File: src/rtl/msrh_l1d_snoop_ctrl_if.sv
// Snoop front-end bundle: requester handshake, L1D/STQ s0 request and s1 result, line response.
// Latency: none, wires only.
// Backpressure: carried by snp_req_ready and snp_resp_ready; the s0/s1 buses have none.
//
// Port summary (slave = snoop controller, master = requester/L1D/STQ environment):
//   snp_req_*   : request valid/ready, line paddr, transaction tag
//   l1d_s0_*    : L1D snoop read request (valid, aligned paddr)
//   l1d_s1_*    : L1D result (valid, status, line data, valid bytes)
//   stq_s0_*    : STQ snoop request (valid, aligned paddr)
//   stq_s1_*    : STQ result (valid, committed-store data, byte enables)
//   snp_resp_*  : merged line response (valid/ready, data, be, hit, tag)
interface msrh_l1d_snoop_ctrl_if #(
    parameter int PADDR_W       = 56,
    parameter int DCACHE_DATA_W = 512,
    parameter int TAG_W         = 4
);
    localparam int DATA_B_W = DCACHE_DATA_W / 8;

    logic                     snp_req_valid;
    logic                     snp_req_ready;
    logic [PADDR_W-1:0]       snp_req_paddr;
    logic [TAG_W-1:0]         snp_req_tag;

    logic                     l1d_s0_valid;
    logic [PADDR_W-1:0]       l1d_s0_paddr;
    logic                     l1d_s1_valid;
    logic [1:0]               l1d_s1_status;
    logic [DCACHE_DATA_W-1:0] l1d_s1_data;
    logic [DATA_B_W-1:0]      l1d_s1_be;

    logic                     stq_s0_valid;
    logic [PADDR_W-1:0]       stq_s0_paddr;
    logic                     stq_s1_valid;
    logic [DCACHE_DATA_W-1:0] stq_s1_data;
    logic [DATA_B_W-1:0]      stq_s1_be;

    logic                     snp_resp_valid;
    logic                     snp_resp_ready;
    logic [DCACHE_DATA_W-1:0] snp_resp_data;
    logic [DATA_B_W-1:0]      snp_resp_be;
    logic                     snp_resp_hit;
    logic [TAG_W-1:0]         snp_resp_tag;

    modport slave (
        input  snp_req_valid, snp_req_paddr, snp_req_tag,
        input  l1d_s1_valid, l1d_s1_status, l1d_s1_data, l1d_s1_be,
        input  stq_s1_valid, stq_s1_data, stq_s1_be,
        input  snp_resp_ready,
        output snp_req_ready,
        output l1d_s0_valid, l1d_s0_paddr,
        output stq_s0_valid, stq_s0_paddr,
        output snp_resp_valid, snp_resp_data, snp_resp_be, snp_resp_hit, snp_resp_tag
    );

    modport master (
        output snp_req_valid, snp_req_paddr, snp_req_tag,
        output l1d_s1_valid, l1d_s1_status, l1d_s1_data, l1d_s1_be,
        output stq_s1_valid, stq_s1_data, stq_s1_be,
        output snp_resp_ready,
        input  snp_req_ready,
        input  l1d_s0_valid, l1d_s0_paddr,
        input  stq_s0_valid, stq_s0_paddr,
        input  snp_resp_valid, snp_resp_data, snp_resp_be, snp_resp_hit, snp_resp_tag
    );
endinterface

File: src/rtl/msrh_l1d_snoop_ctrl.sv
// One-at-a-time coherence snoop: L1D+STQ s0 issue, s1 collect, conflict retry, store-over-line merge.
// Latency: response valid 3 cycles after accept; each L1D conflict adds 2+BACKOFF_CYC cycles.
// Backpressure: request ready only in IDLE; response registered and held until snp_resp_ready.
//
// Ports:
//   i_clk    : clock
//   i_reset  : asynchronous active-high reset; drops any in-flight snoop without a response
//   snp      : msrh_l1d_snoop_ctrl_if.slave (request, L1D s0/s1, STQ s0/s1, response)
module msrh_l1d_snoop_ctrl #(
    parameter int PADDR_W       = 56,
    parameter int DCACHE_DATA_W = 512,
    parameter int TAG_W         = 4,
    parameter int MAX_RETRY     = 7,
    parameter int BACKOFF_CYC   = 2
) (
    input  logic                  i_clk,
    input  logic                  i_reset,
    msrh_l1d_snoop_ctrl_if.slave  snp
);

    localparam int DATA_B_W = DCACHE_DATA_W / 8;
    localparam int OFS_W    = $clog2(DATA_B_W);
    localparam int RTRY_W   = $clog2(MAX_RETRY + 1);
    localparam int BOFF_W   = (BACKOFF_CYC > 1) ? $clog2(BACKOFF_CYC) : 1;

    localparam logic [1:0] STS_HIT      = 2'd1;
    localparam logic [1:0] STS_CONFLICT = 2'd3;

    typedef enum logic [2:0] {
        ST_IDLE,
        ST_S0,
        ST_S1,
        ST_BACKOFF,
        ST_RESP
    } state_t;

    state_t                   state_q, state_d;
    logic [PADDR_W-1:0]       paddr_q, paddr_d;
    logic [TAG_W-1:0]         tag_q, tag_d;
    logic [RTRY_W-1:0]        retry_q, retry_d;
    logic [BOFF_W-1:0]        boff_q, boff_d;
    logic [DCACHE_DATA_W-1:0] resp_data_q, resp_data_d;
    logic [DATA_B_W-1:0]      resp_be_q, resp_be_d;
    logic                     resp_hit_q, resp_hit_d;

    logic                     l1d_hit;
    logic                     l1d_conflict;
    logic [DATA_B_W-1:0]      stq_be_eff;
    logic [DATA_B_W-1:0]      merge_be;
    logic [DCACHE_DATA_W-1:0] merge_data;

    // Offset bits inside the line are intentionally dropped.
    logic unused_paddr_lo;
    assign unused_paddr_lo = ^snp.snp_req_paddr[OFS_W-1:0];

    // A missing L1D response is a lost arbitration just like an explicit conflict.
    // NONE and MISS both contribute no L1D bytes.
    assign l1d_conflict = !snp.l1d_s1_valid || (snp.l1d_s1_status == STS_CONFLICT);
    assign l1d_hit      = snp.l1d_s1_valid && (snp.l1d_s1_status == STS_HIT);
    assign stq_be_eff   = snp.stq_s1_valid ? snp.stq_s1_be : '0;

    // Committed-store bytes always win over the L1D copy of the line.
    always_comb begin
        merge_data = '0;
        merge_be   = (l1d_hit ? snp.l1d_s1_be : '0) | stq_be_eff;
        for (int b = 0; b < DATA_B_W; b++) begin
            if (stq_be_eff[b]) begin
                merge_data[b*8 +: 8] = snp.stq_s1_data[b*8 +: 8];
            end else if (l1d_hit) begin
                merge_data[b*8 +: 8] = snp.l1d_s1_data[b*8 +: 8];
            end
        end
    end

    always_comb begin
        state_d     = state_q;
        paddr_d     = paddr_q;
        tag_d       = tag_q;
        retry_d     = retry_q;
        boff_d      = boff_q;
        resp_data_d = resp_data_q;
        resp_be_d   = resp_be_q;
        resp_hit_d  = resp_hit_q;
        case (state_q)
            ST_IDLE: begin
                if (snp.snp_req_valid) begin
                    paddr_d = {snp.snp_req_paddr[PADDR_W-1:OFS_W], {OFS_W{1'b0}}};
                    tag_d   = snp.snp_req_tag;
                    retry_d = '0;
                    state_d = ST_S0;
                end
            end
            ST_S0: begin
                state_d = ST_S1;
            end
            ST_S1: begin
                if (l1d_conflict) begin
                    if (retry_q < RTRY_W'(MAX_RETRY)) begin
                        retry_d = retry_q + 1'b1;
                        boff_d  = '0;
                        state_d = ST_BACKOFF;
                    end else begin
                        // Out of retries: report the line as absent.
                        resp_data_d = '0;
                        resp_be_d   = '0;
                        resp_hit_d  = 1'b0;
                        state_d     = ST_RESP;
                    end
                end else begin
                    resp_data_d = merge_data;
                    resp_be_d   = merge_be;
                    resp_hit_d  = |merge_be;
                    state_d     = ST_RESP;
                end
            end
            ST_BACKOFF: begin
                if (boff_q == BOFF_W'(BACKOFF_CYC - 1)) begin
                    boff_d  = '0;
                    state_d = ST_S0;
                end else begin
                    boff_d = boff_q + 1'b1;
                end
            end
            ST_RESP: begin
                if (snp.snp_resp_ready) begin
                    state_d = ST_IDLE;
                end
            end
            default: begin
                state_d = ST_IDLE;
            end
        endcase
    end

    always_ff @(posedge i_clk or posedge i_reset) begin
        if (i_reset) begin
            state_q     <= ST_IDLE;
            paddr_q     <= '0;
            tag_q       <= '0;
            retry_q     <= '0;
            boff_q      <= '0;
            resp_data_q <= '0;
            resp_be_q   <= '0;
            resp_hit_q  <= 1'b0;
        end else begin
            state_q     <= state_d;
            paddr_q     <= paddr_d;
            tag_q       <= tag_d;
            retry_q     <= retry_d;
            boff_q      <= boff_d;
            resp_data_q <= resp_data_d;
            resp_be_q   <= resp_be_d;
            resp_hit_q  <= resp_hit_d;
        end
    end

    // Ready depends on state only, so acceptance never happens in the cycle RESP drains.
    assign snp.snp_req_ready  = (state_q == ST_IDLE);
    assign snp.l1d_s0_valid   = (state_q == ST_S0);
    assign snp.l1d_s0_paddr   = (state_q == ST_S0) ? paddr_q : '0;
    assign snp.stq_s0_valid   = (state_q == ST_S0);
    assign snp.stq_s0_paddr   = (state_q == ST_S0) ? paddr_q : '0;
    assign snp.snp_resp_valid = (state_q == ST_RESP);
    assign snp.snp_resp_data  = resp_data_q;
    assign snp.snp_resp_be    = resp_be_q;
    assign snp.snp_resp_hit   = resp_hit_q;
    assign snp.snp_resp_tag   = tag_q;

`ifndef SYNTHESIS
    // An s1 result outside S1 means the L1D/STQ pipelines lost sync with this block.
    always @(posedge i_clk) begin
        if (!i_reset && (state_q != ST_S1) && (snp.l1d_s1_valid || snp.stq_s1_valid)) begin
            $fatal(1, "msrh_l1d_snoop_ctrl: s1 response seen outside S1");
        end
    end
`endif

endmodule

File: src/flat_wrapper.sv
// flat-port wrapper written by rule: the top's interface ports become plain ports
module msrh_l1d_snoop_ctrl_flat 
#(
    parameter int PADDR_W       = 56,
    parameter int DCACHE_DATA_W = 512,
    parameter int TAG_W         = 4,
    parameter int MAX_RETRY     = 7,
    parameter int BACKOFF_CYC   = 2
)
  (i_clk, i_reset, snp_snp_req_valid, snp_snp_req_paddr, snp_snp_req_tag, snp_l1d_s1_valid, snp_l1d_s1_status, snp_l1d_s1_data, snp_l1d_s1_be, snp_stq_s1_valid, snp_stq_s1_data, snp_stq_s1_be, snp_snp_resp_ready, snp_snp_req_ready, snp_l1d_s0_valid, snp_l1d_s0_paddr, snp_stq_s0_valid, snp_stq_s0_paddr, snp_snp_resp_valid, snp_snp_resp_data, snp_snp_resp_be, snp_snp_resp_hit, snp_snp_resp_tag);
  msrh_l1d_snoop_ctrl_if #(.PADDR_W(PADDR_W), .DCACHE_DATA_W(DCACHE_DATA_W), .TAG_W(TAG_W)) snp_i ();
  input  logic i_clk;
  input  logic i_reset;
  input wire logic [$bits(snp_i.snp_req_valid)-1:0] snp_snp_req_valid;
  input wire logic [$bits(snp_i.snp_req_paddr)-1:0] snp_snp_req_paddr;
  input wire logic [$bits(snp_i.snp_req_tag)-1:0] snp_snp_req_tag;
  input wire logic [$bits(snp_i.l1d_s1_valid)-1:0] snp_l1d_s1_valid;
  input wire logic [$bits(snp_i.l1d_s1_status)-1:0] snp_l1d_s1_status;
  input wire logic [$bits(snp_i.l1d_s1_data)-1:0] snp_l1d_s1_data;
  input wire logic [$bits(snp_i.l1d_s1_be)-1:0] snp_l1d_s1_be;
  input wire logic [$bits(snp_i.stq_s1_valid)-1:0] snp_stq_s1_valid;
  input wire logic [$bits(snp_i.stq_s1_data)-1:0] snp_stq_s1_data;
  input wire logic [$bits(snp_i.stq_s1_be)-1:0] snp_stq_s1_be;
  input wire logic [$bits(snp_i.snp_resp_ready)-1:0] snp_snp_resp_ready;
  output wire logic [$bits(snp_i.snp_req_ready)-1:0] snp_snp_req_ready;
  output wire logic [$bits(snp_i.l1d_s0_valid)-1:0] snp_l1d_s0_valid;
  output wire logic [$bits(snp_i.l1d_s0_paddr)-1:0] snp_l1d_s0_paddr;
  output wire logic [$bits(snp_i.stq_s0_valid)-1:0] snp_stq_s0_valid;
  output wire logic [$bits(snp_i.stq_s0_paddr)-1:0] snp_stq_s0_paddr;
  output wire logic [$bits(snp_i.snp_resp_valid)-1:0] snp_snp_resp_valid;
  output wire logic [$bits(snp_i.snp_resp_data)-1:0] snp_snp_resp_data;
  output wire logic [$bits(snp_i.snp_resp_be)-1:0] snp_snp_resp_be;
  output wire logic [$bits(snp_i.snp_resp_hit)-1:0] snp_snp_resp_hit;
  output wire logic [$bits(snp_i.snp_resp_tag)-1:0] snp_snp_resp_tag;
  assign snp_i.snp_req_valid = snp_snp_req_valid;
  assign snp_i.snp_req_paddr = snp_snp_req_paddr;
  assign snp_i.snp_req_tag = snp_snp_req_tag;
  assign snp_i.l1d_s1_valid = snp_l1d_s1_valid;
  assign snp_i.l1d_s1_status = snp_l1d_s1_status;
  assign snp_i.l1d_s1_data = snp_l1d_s1_data;
  assign snp_i.l1d_s1_be = snp_l1d_s1_be;
  assign snp_i.stq_s1_valid = snp_stq_s1_valid;
  assign snp_i.stq_s1_data = snp_stq_s1_data;
  assign snp_i.stq_s1_be = snp_stq_s1_be;
  assign snp_i.snp_resp_ready = snp_snp_resp_ready;
  assign snp_snp_req_ready = snp_i.snp_req_ready;
  assign snp_l1d_s0_valid = snp_i.l1d_s0_valid;
  assign snp_l1d_s0_paddr = snp_i.l1d_s0_paddr;
  assign snp_stq_s0_valid = snp_i.stq_s0_valid;
  assign snp_stq_s0_paddr = snp_i.stq_s0_paddr;
  assign snp_snp_resp_valid = snp_i.snp_resp_valid;
  assign snp_snp_resp_data = snp_i.snp_resp_data;
  assign snp_snp_resp_be = snp_i.snp_resp_be;
  assign snp_snp_resp_hit = snp_i.snp_resp_hit;
  assign snp_snp_resp_tag = snp_i.snp_resp_tag;
  msrh_l1d_snoop_ctrl #(.PADDR_W(PADDR_W), .DCACHE_DATA_W(DCACHE_DATA_W), .TAG_W(TAG_W), .MAX_RETRY(MAX_RETRY), .BACKOFF_CYC(BACKOFF_CYC)) u_core (.i_clk(i_clk), .i_reset(i_reset), .snp(snp_i));
endmodule
File: config.mk
export PLATFORM = asap7
export DESIGN_NAME = msrh_l1d_snoop_ctrl_flat
export DESIGN_NICKNAME = d
export VERILOG_FILES = /design/src/rtl/msrh_l1d_snoop_ctrl_if.sv /design/src/rtl/msrh_l1d_snoop_ctrl.sv /design/src/flat_wrapper.sv
export SDC_FILE = /design/constraint.sdc
export NUM_CORES = 2
export LEC_CHECK = 0
export BUFFER_PORTS_ARGS = -buffer_cell BUFx4_ASAP7_75t_R
export CAP_MARGIN = 5
export CELL_PAD_IN_SITES_DETAIL_PLACEMENT = 1
export CELL_PAD_IN_SITES_GLOBAL_PLACEMENT = 2
export CORE_AREA = 1 1 65.4 65.6
export CORNER = TC
export CTS_BUF_LIST = BUFx2_ASAP7_75t_R BUFx4_ASAP7_75t_R BUFx8_ASAP7_75t_R
export DETAILED_ROUTE_END_ITERATION = 10
export DIE_AREA = 0 0 66.4 66.6
export PLACE_DENSITY_LB_ADDON = 0.1
export SYNTH_ARGS = -nofsm -noshare
export SYNTH_HDL_FRONTEND = slang
export SYNTH_SLANG_ARGS = --single-unit
export TNS_END_PERCENT = 20
File: constraint.sdc
# times in ps, capacitances in fF
create_clock -name i_clk -period 2730 [get_ports i_clk]
set_input_delay 682.5 -clock i_clk [delete_from_list [all_inputs] [get_ports i_clk]]
set_output_delay 682.5 -clock i_clk [all_outputs]
set_load 0.5 [all_outputs]
# Word-level counts from Yosys, hierarchy flattened

Cells that the tools add are included.

Flip-flop bits (word level): 638
Bits of input ports: 1220
Output and inout port bits: 697
Word-level logic and storage cells: 187

Add/subtract/negate cells: 2
Magnitude comparators: 1
Equal/unequal tests: 12
Muxes and demuxes: 151
Bitwise operators: 1
Reduce and logical (&&, ||, !) cells: 12

Operator list:

| kind                                                                     | number |
|---|---|
| 512-bit 2-to-1 mux                                                       | 2 |
| 8-bit 2-to-1 mux                                                         | 128 |
| 64-bit 2-to-1 mux                                                        | 4 |
| 64-bit OR                                                                | 1 |
| 64-bit OR reduction                                                      | 1 |
| 56-bit 2-to-1 mux                                                        | 1 |
| 3-bit 2-to-1 mux                                                         | 8 |
| 3-bit case mux with 5 select lines                                       | 1 |
| 3-bit by 2-bit == test with 1-bit output (second input constant)         | 2 |
| 2-bit by 1-bit inequality test with 1-bit output (second input constant) | 3 |
| 2-bit inequality test (second input constant)                            | 3 |
| 3-bit case mux with 2 select lines                                       | 1 |
| 3-bit AND reduction                                                      | 2 |
| 1-bit 2-to-1 mux                                                         | 5 |
| 2-bit AND reduction                                                      | 2 |
| 4-bit AND reduction                                                      | 1 |
| 2-bit nonzero test                                                       | 2 |
| 3-bit by 1-bit adder with 3-bit output (second input constant)           | 1 |
| 3-bit by 1-bit == test with 1-bit output (second input constant)         | 1 |
| 3-bit == test (second input constant)                                    | 1 |
| 3-bit zero test                                                          | 1 |
| 3-bit less-than comparator (second input constant)                       | 1 |
| 2-bit by 1-bit == test with 1-bit output (second input constant)         | 1 |
| 2-bit == test (second input constant)                                    | 1 |
| other kinds (5)                                                          | 5 |

# Logic depth before layout (Yosys ltp)

Word-level depth: 6
Mapped depth: 9
Gate-level depth less buffers: 7

# Worst setup path before layout

No wires, ideal clock.

Kind: input to register
Start point: input snp_stq_s1_valid
End point: register u_core.resp_hit_q (netlist: u_core.snp.snp_resp_hit)
Library setup time: 8.4 ps
Arrival time: 951.1 ps
Required time: 2721.6 ps
Setup slack: 1770.5 ps
Stages on the path: 8
Buffers on the path: 1
Cells stage by stage: BUFx6f -> AND2x2 -> OR4x1 -> OR5x1 -> OR4x1 -> OR5x1 -> OR4x1 -> AO22x2

Word-level cells in the longest chain between the ends: 4

Ends and longest elaborated chain:

| item                 | line                       | source |
|---|---|---|
| from (decl)          | flat_wrapper.sv:21         | `input wire logic [$bits(snp_i.stq_s1_valid)-1:0] snp_stq_s1_valid;` |
| 64-bit 2-to-1 mux    | msrh_l1d_snoop_ctrl.sv:60  | `assign stq_be_eff = snp.stq_s1_valid ? snp.stq_s1_be : '0;` |
| 64-bit OR            | msrh_l1d_snoop_ctrl.sv:65  | `merge_be = (l1d_hit ? snp.l1d_s1_be : '0) \| stq_be_eff;` |
| 64-bit OR reduction  | msrh_l1d_snoop_ctrl.sv:112 | `resp_hit_d = \|merge_be;` |
| 1-bit 2-to-1 mux     | msrh_l1d_snoop_ctrl.sv:97  | `if (l1d_conflict) begin` |
| to (signal assigned) | msrh_l1d_snoop_ctrl.sv:153 | `resp_hit_q <= resp_hit_d;` |
| to (decl)            | msrh_l1d_snoop_ctrl.sv:44  | `logic resp_hit_q, resp_hit_d;` |

No other way between the ends.
A chain may end at the register's enable or synchronous reset.

# Worst setup path in the final report

Start point: register u_core.state_q[1]
End point: output snp_l1d_s0_paddr[19]

Word-level cells in the longest chain between the ends: 2

Ends and longest elaborated chain:

| item                                     | line                       | source |
|---|---|---|
| from (decl)                              | msrh_l1d_snoop_ctrl.sv:37  | `state_t state_q, state_d;` |
| from (signal assigned)                   | msrh_l1d_snoop_ctrl.sv:146 | `state_q <= state_d;` |
| 3-bit by 1-bit == test with 1-bit output | msrh_l1d_snoop_ctrl.sv:160 | `assign snp.l1d_s0_paddr = (state_q == ST_S0) ? paddr_q : '0;` |
| 56-bit 2-to-1 mux                        | msrh_l1d_snoop_ctrl.sv:160 |  |
| to (decl)                                | flat_wrapper.sv:27         | `output wire logic [$bits(snp_i.l1d_s0_paddr)-1:0] snp_l1d_s0_paddr;` |

No other way between the ends.

==> results.txt <==
Outcome = finished clean
Top post-synthesis cells by area = DFFASRHQNx1_ASAP7_75t_R 49%, AO22x1_ASAP7_75t_R 15%, AO21x1_ASAP7_75t_R 10%
Effective utilization at floorplan = 0.1191
Cell family with the largest share of critical-path delay = buffers and inverters
Vias in the first global route = 44,230
Global placer's final weighted congestion = 0.5949
Routed wire length = 37.58 mm
Leakage power summed over all cells = 603.9 nW
Crit share post-route = 0.4598
Critical path cell sequence = INVx1 > OR3x1 > BUFx3 > NOR2x1 > BUFx4
R2r setup slk = 2116 ps
Count of warnings emitted by yosys = 1
Number of input and output port buffers inserted = 1,898
Final Hold Violating Endpoints = 0
Crit end category = output port
Post-Synthesis Mean Instance Area = 0.1394 µm²
Post CTS Setup Buffer Count = 0
Smallest hold slack = 57.19 ps
Drt drc = 0
Area of all placed cells without fillers = 748.9 µm²
Final Slew Violations = 0
Post-Route Skew = 6.224 ps
Part of the Yosys area used for sequential elements = 0.4911
CTS Buffer Depth = 4
Post-Syn Area = 492.5 µm²
Global-route congestion overflow total = 0
H-tree level count = 3
Top cell type's share of synthesized area = 0.4911
Startpoint kind of the worst setup timing path = register
Instance area at placement = 719.1 µm²
Main flop type after synthesis = DFFASRHQNx1_ASAP7_75t_R
Standard-cell row count = 238
Peak clock frequency supported by timing = 796.7 MHz
Area Overhead vs Synth = 52.07%
Total buffers and inverters traversed by the critical path = 3
Die extent in x = 66.40 µm
Fillcell total = 19,210
Largest stage delay, worst path = 92 ps
Worst skew pair latency = 124 ps
Hpwl dp = 30.83 mm
Share of post-route cells with drive strength above 1 = 0.3749
Fin nets = 7,167
Transition time of the tightest slew-check pin = 256.0 ps
Vert. Die Dim = 66.60 µm
Areal power density over the cells = 1807 nW/µm²
Boundary pin count = 1,917
Clock input transition at the sequential cells of the worst setup and hold paths = 14 ps
# clock sinks = 638
Post-cts repair resize count = 0
CP max FO = 40
Hold Crit Class = register to register
Most common cell after layout, fill and taps aside = BUFx4_ASAP7_75t_R
GRT Total Usage = 0.09720
Classification of the worst setup path = register to output port
Final core area utilization = 0.1811
Unrepaired setup endpoints after global routing = no
Drt first-iter violations = 809
Max Cap Violations = 0
Data required time of the worst path = 2047 ps
Core region area = 4136 µm²
Post-DRT Antenna Nets = 0
Count of mapped cells out of synthesis = 3,534
Via-per-instance ratio = 7.336
Wire length of the first global-routing pass = 46.39 mm
Min cycle time layout = 1255 ps
Maximum vdd drop = 0.0003940 V
Antenna diode count = 0
Via count = 49,420
Post-route setup TNS = 0 ps
Final setup violating endpoints = 0
Detailed-route wire length per cell = 5.578 µm
Post-synthesis sequential element count = 638
Area leader, netlist = DFFASRHQNx1_ASAP7_75t_R
Max_slew headroom = 0.1999
TritonCTS Buffers = 104
Full die area = 4422 µm²
Clock Tree Root = BUFx8_ASAP7_75t_R
Arrival time at the worst endpoint = 573 ps
Largest net degree at the start of global routing = 119
Commonest cells after routing, fill and taps aside = 1,897 x BUFx4_ASAP7_75t_R, 638 x DFFASRHQNx1_ASAP7_75t_R, 638 x TIEHIx1_ASAP7_75t_R
Number of hold-repair buffers added at the cts stage = 0
DRT Pass-1 Iters = 4
Async set or reset register ratio after synthesis = 1.000
CTS tree = built
Distinct cells, synth = 28
Master of the slowest instance on the critical path = BUFx3_ASAP7_75t_R
[metrics by stage]
step / setup WS [ps] / total power, W / std cells
2_1_floorplan: 261.0 / 0.0007085 / 4182
3_3_place_gp: 1509 / 0.001069 / 6552
3_5_place_dp: 1506 / 0.001066 / 6552
4_1_cts: 1456 / 0.001381 / 6731
5_1_grt: 1431 / 0.001423 / 6736
6_report: 1475 / 0.001353 / 6736
[final cells by class]
class                           instances  area [µm²]  share of cell area
Tie cell                              650       28.43             0.03796
Clock inverter                          8       1.137            0.001519
Clock buffer                          171       26.45             0.03532
Timing Repair Buffer                 1948       200.7              0.2680
Multi-Input combinational cell       2014       203.5              0.2718
Sequential cell                       638       241.9              0.3229
Inverter                              591       25.89             0.03458
Tap cell                              716       20.88             0.02788
[layer usage]
| metal | vias to the layer above | global-route usage | routed length, µm |
|---|---|---|---|
| M7 | - | 0 | 1 |
| M6 | 24 | 0.0001380 | 7 |
| M5 | 40 | 0.07033 | 4772 |
| M4 | 1377 | 0.07175 | 5284 |
| M3 | 3411 | 0.1617 | 14510 |
| M2 | 28210 | 0.1849 | 13000 |
| M1 | 16360 | - | - |
[final timing paths]
kind / startpoint / to / cells after the start
min in group asynchronous: i_reset / u_core.snp.snp_resp_data[282] / 2
hold reg to reg: u_core.snp.snp_resp_be[5] / u_core.snp.snp_resp_be[5] / 1
setup reg to reg: u_core.state_q[2] / u_core.snp.snp_resp_data[273] / 7
setup / recovery: u_core.state_q[1] / snp_l1d_s0_paddr[19] / 5
hold / removal: u_core.snp.snp_resp_be[5] / u_core.snp.snp_resp_be[5] / 1
max in group asynchronous: i_reset / u_core.snp.snp_resp_data[175] / 5
[where the power goes]
group          leakage, nW  switching (W)  internal (W)
combinational          468       0.000275      0.000332
sequential             100      0.0000404      0.000398
clock                 35.8       0.000124      0.000182
total                  604       0.000440      0.000913
[cells in the mapped netlist, types with 2 or more instances]
cell / number
AND2x2_ASAP7_75t_R: 64
AND3x1_ASAP7_75t_R: 519
AND4x1_ASAP7_75t_R: 3
AO21x1_ASAP7_75t_R: 577
AO22x1_ASAP7_75t_R: 568
AOI21x1_ASAP7_75t_R: 9
BUFx2_ASAP7_75t_R: 287
DFFASRHQNx1_ASAP7_75t_R: 638
INVx1_ASAP7_75t_R: 591
NAND2x1_ASAP7_75t_R: 116
NOR2x1_ASAP7_75t_R: 50
OA21x2_ASAP7_75t_R: 59
OAI21x1_ASAP7_75t_R: 2
OAI22x1_ASAP7_75t_R: 8
OR2x2_ASAP7_75t_R: 4
OR3x1_ASAP7_75t_R: 6
OR4x1_ASAP7_75t_R: 17
OR5x1_ASAP7_75t_R: 6
[worst reg2reg max path, delay by kind of cell, from the launching register on]
kind / cells / stage delay (ps)
AOI/OAI and AO/OA: 1 / 71
DFF: 1 / 85
buffers and inverters: 4 / 385
and+or+nand+nor: 2 / 51
[kinds of logic after synthesis]
family	after synthesis	synth area share
compound gates	1227	0.2722
buf+inv	880	0.09545
other cells	2	0.0001776
flops	638	0.4911
simple gates	787	0.1410
[sequential cells by signal, summed over array words and instances, names as in the netlist]
register and cells:
u_core.boff_q 1, u_core.paddr_q 50, u_core.retry_q 3, u_core.snp.snp_resp_be 64, u_core.snp.snp_resp_data 512, u_core.snp.snp_resp_hit 1
u_core.snp.snp_resp_tag 4, u_core.state_q 3
(Power assumes the default switching activity.)
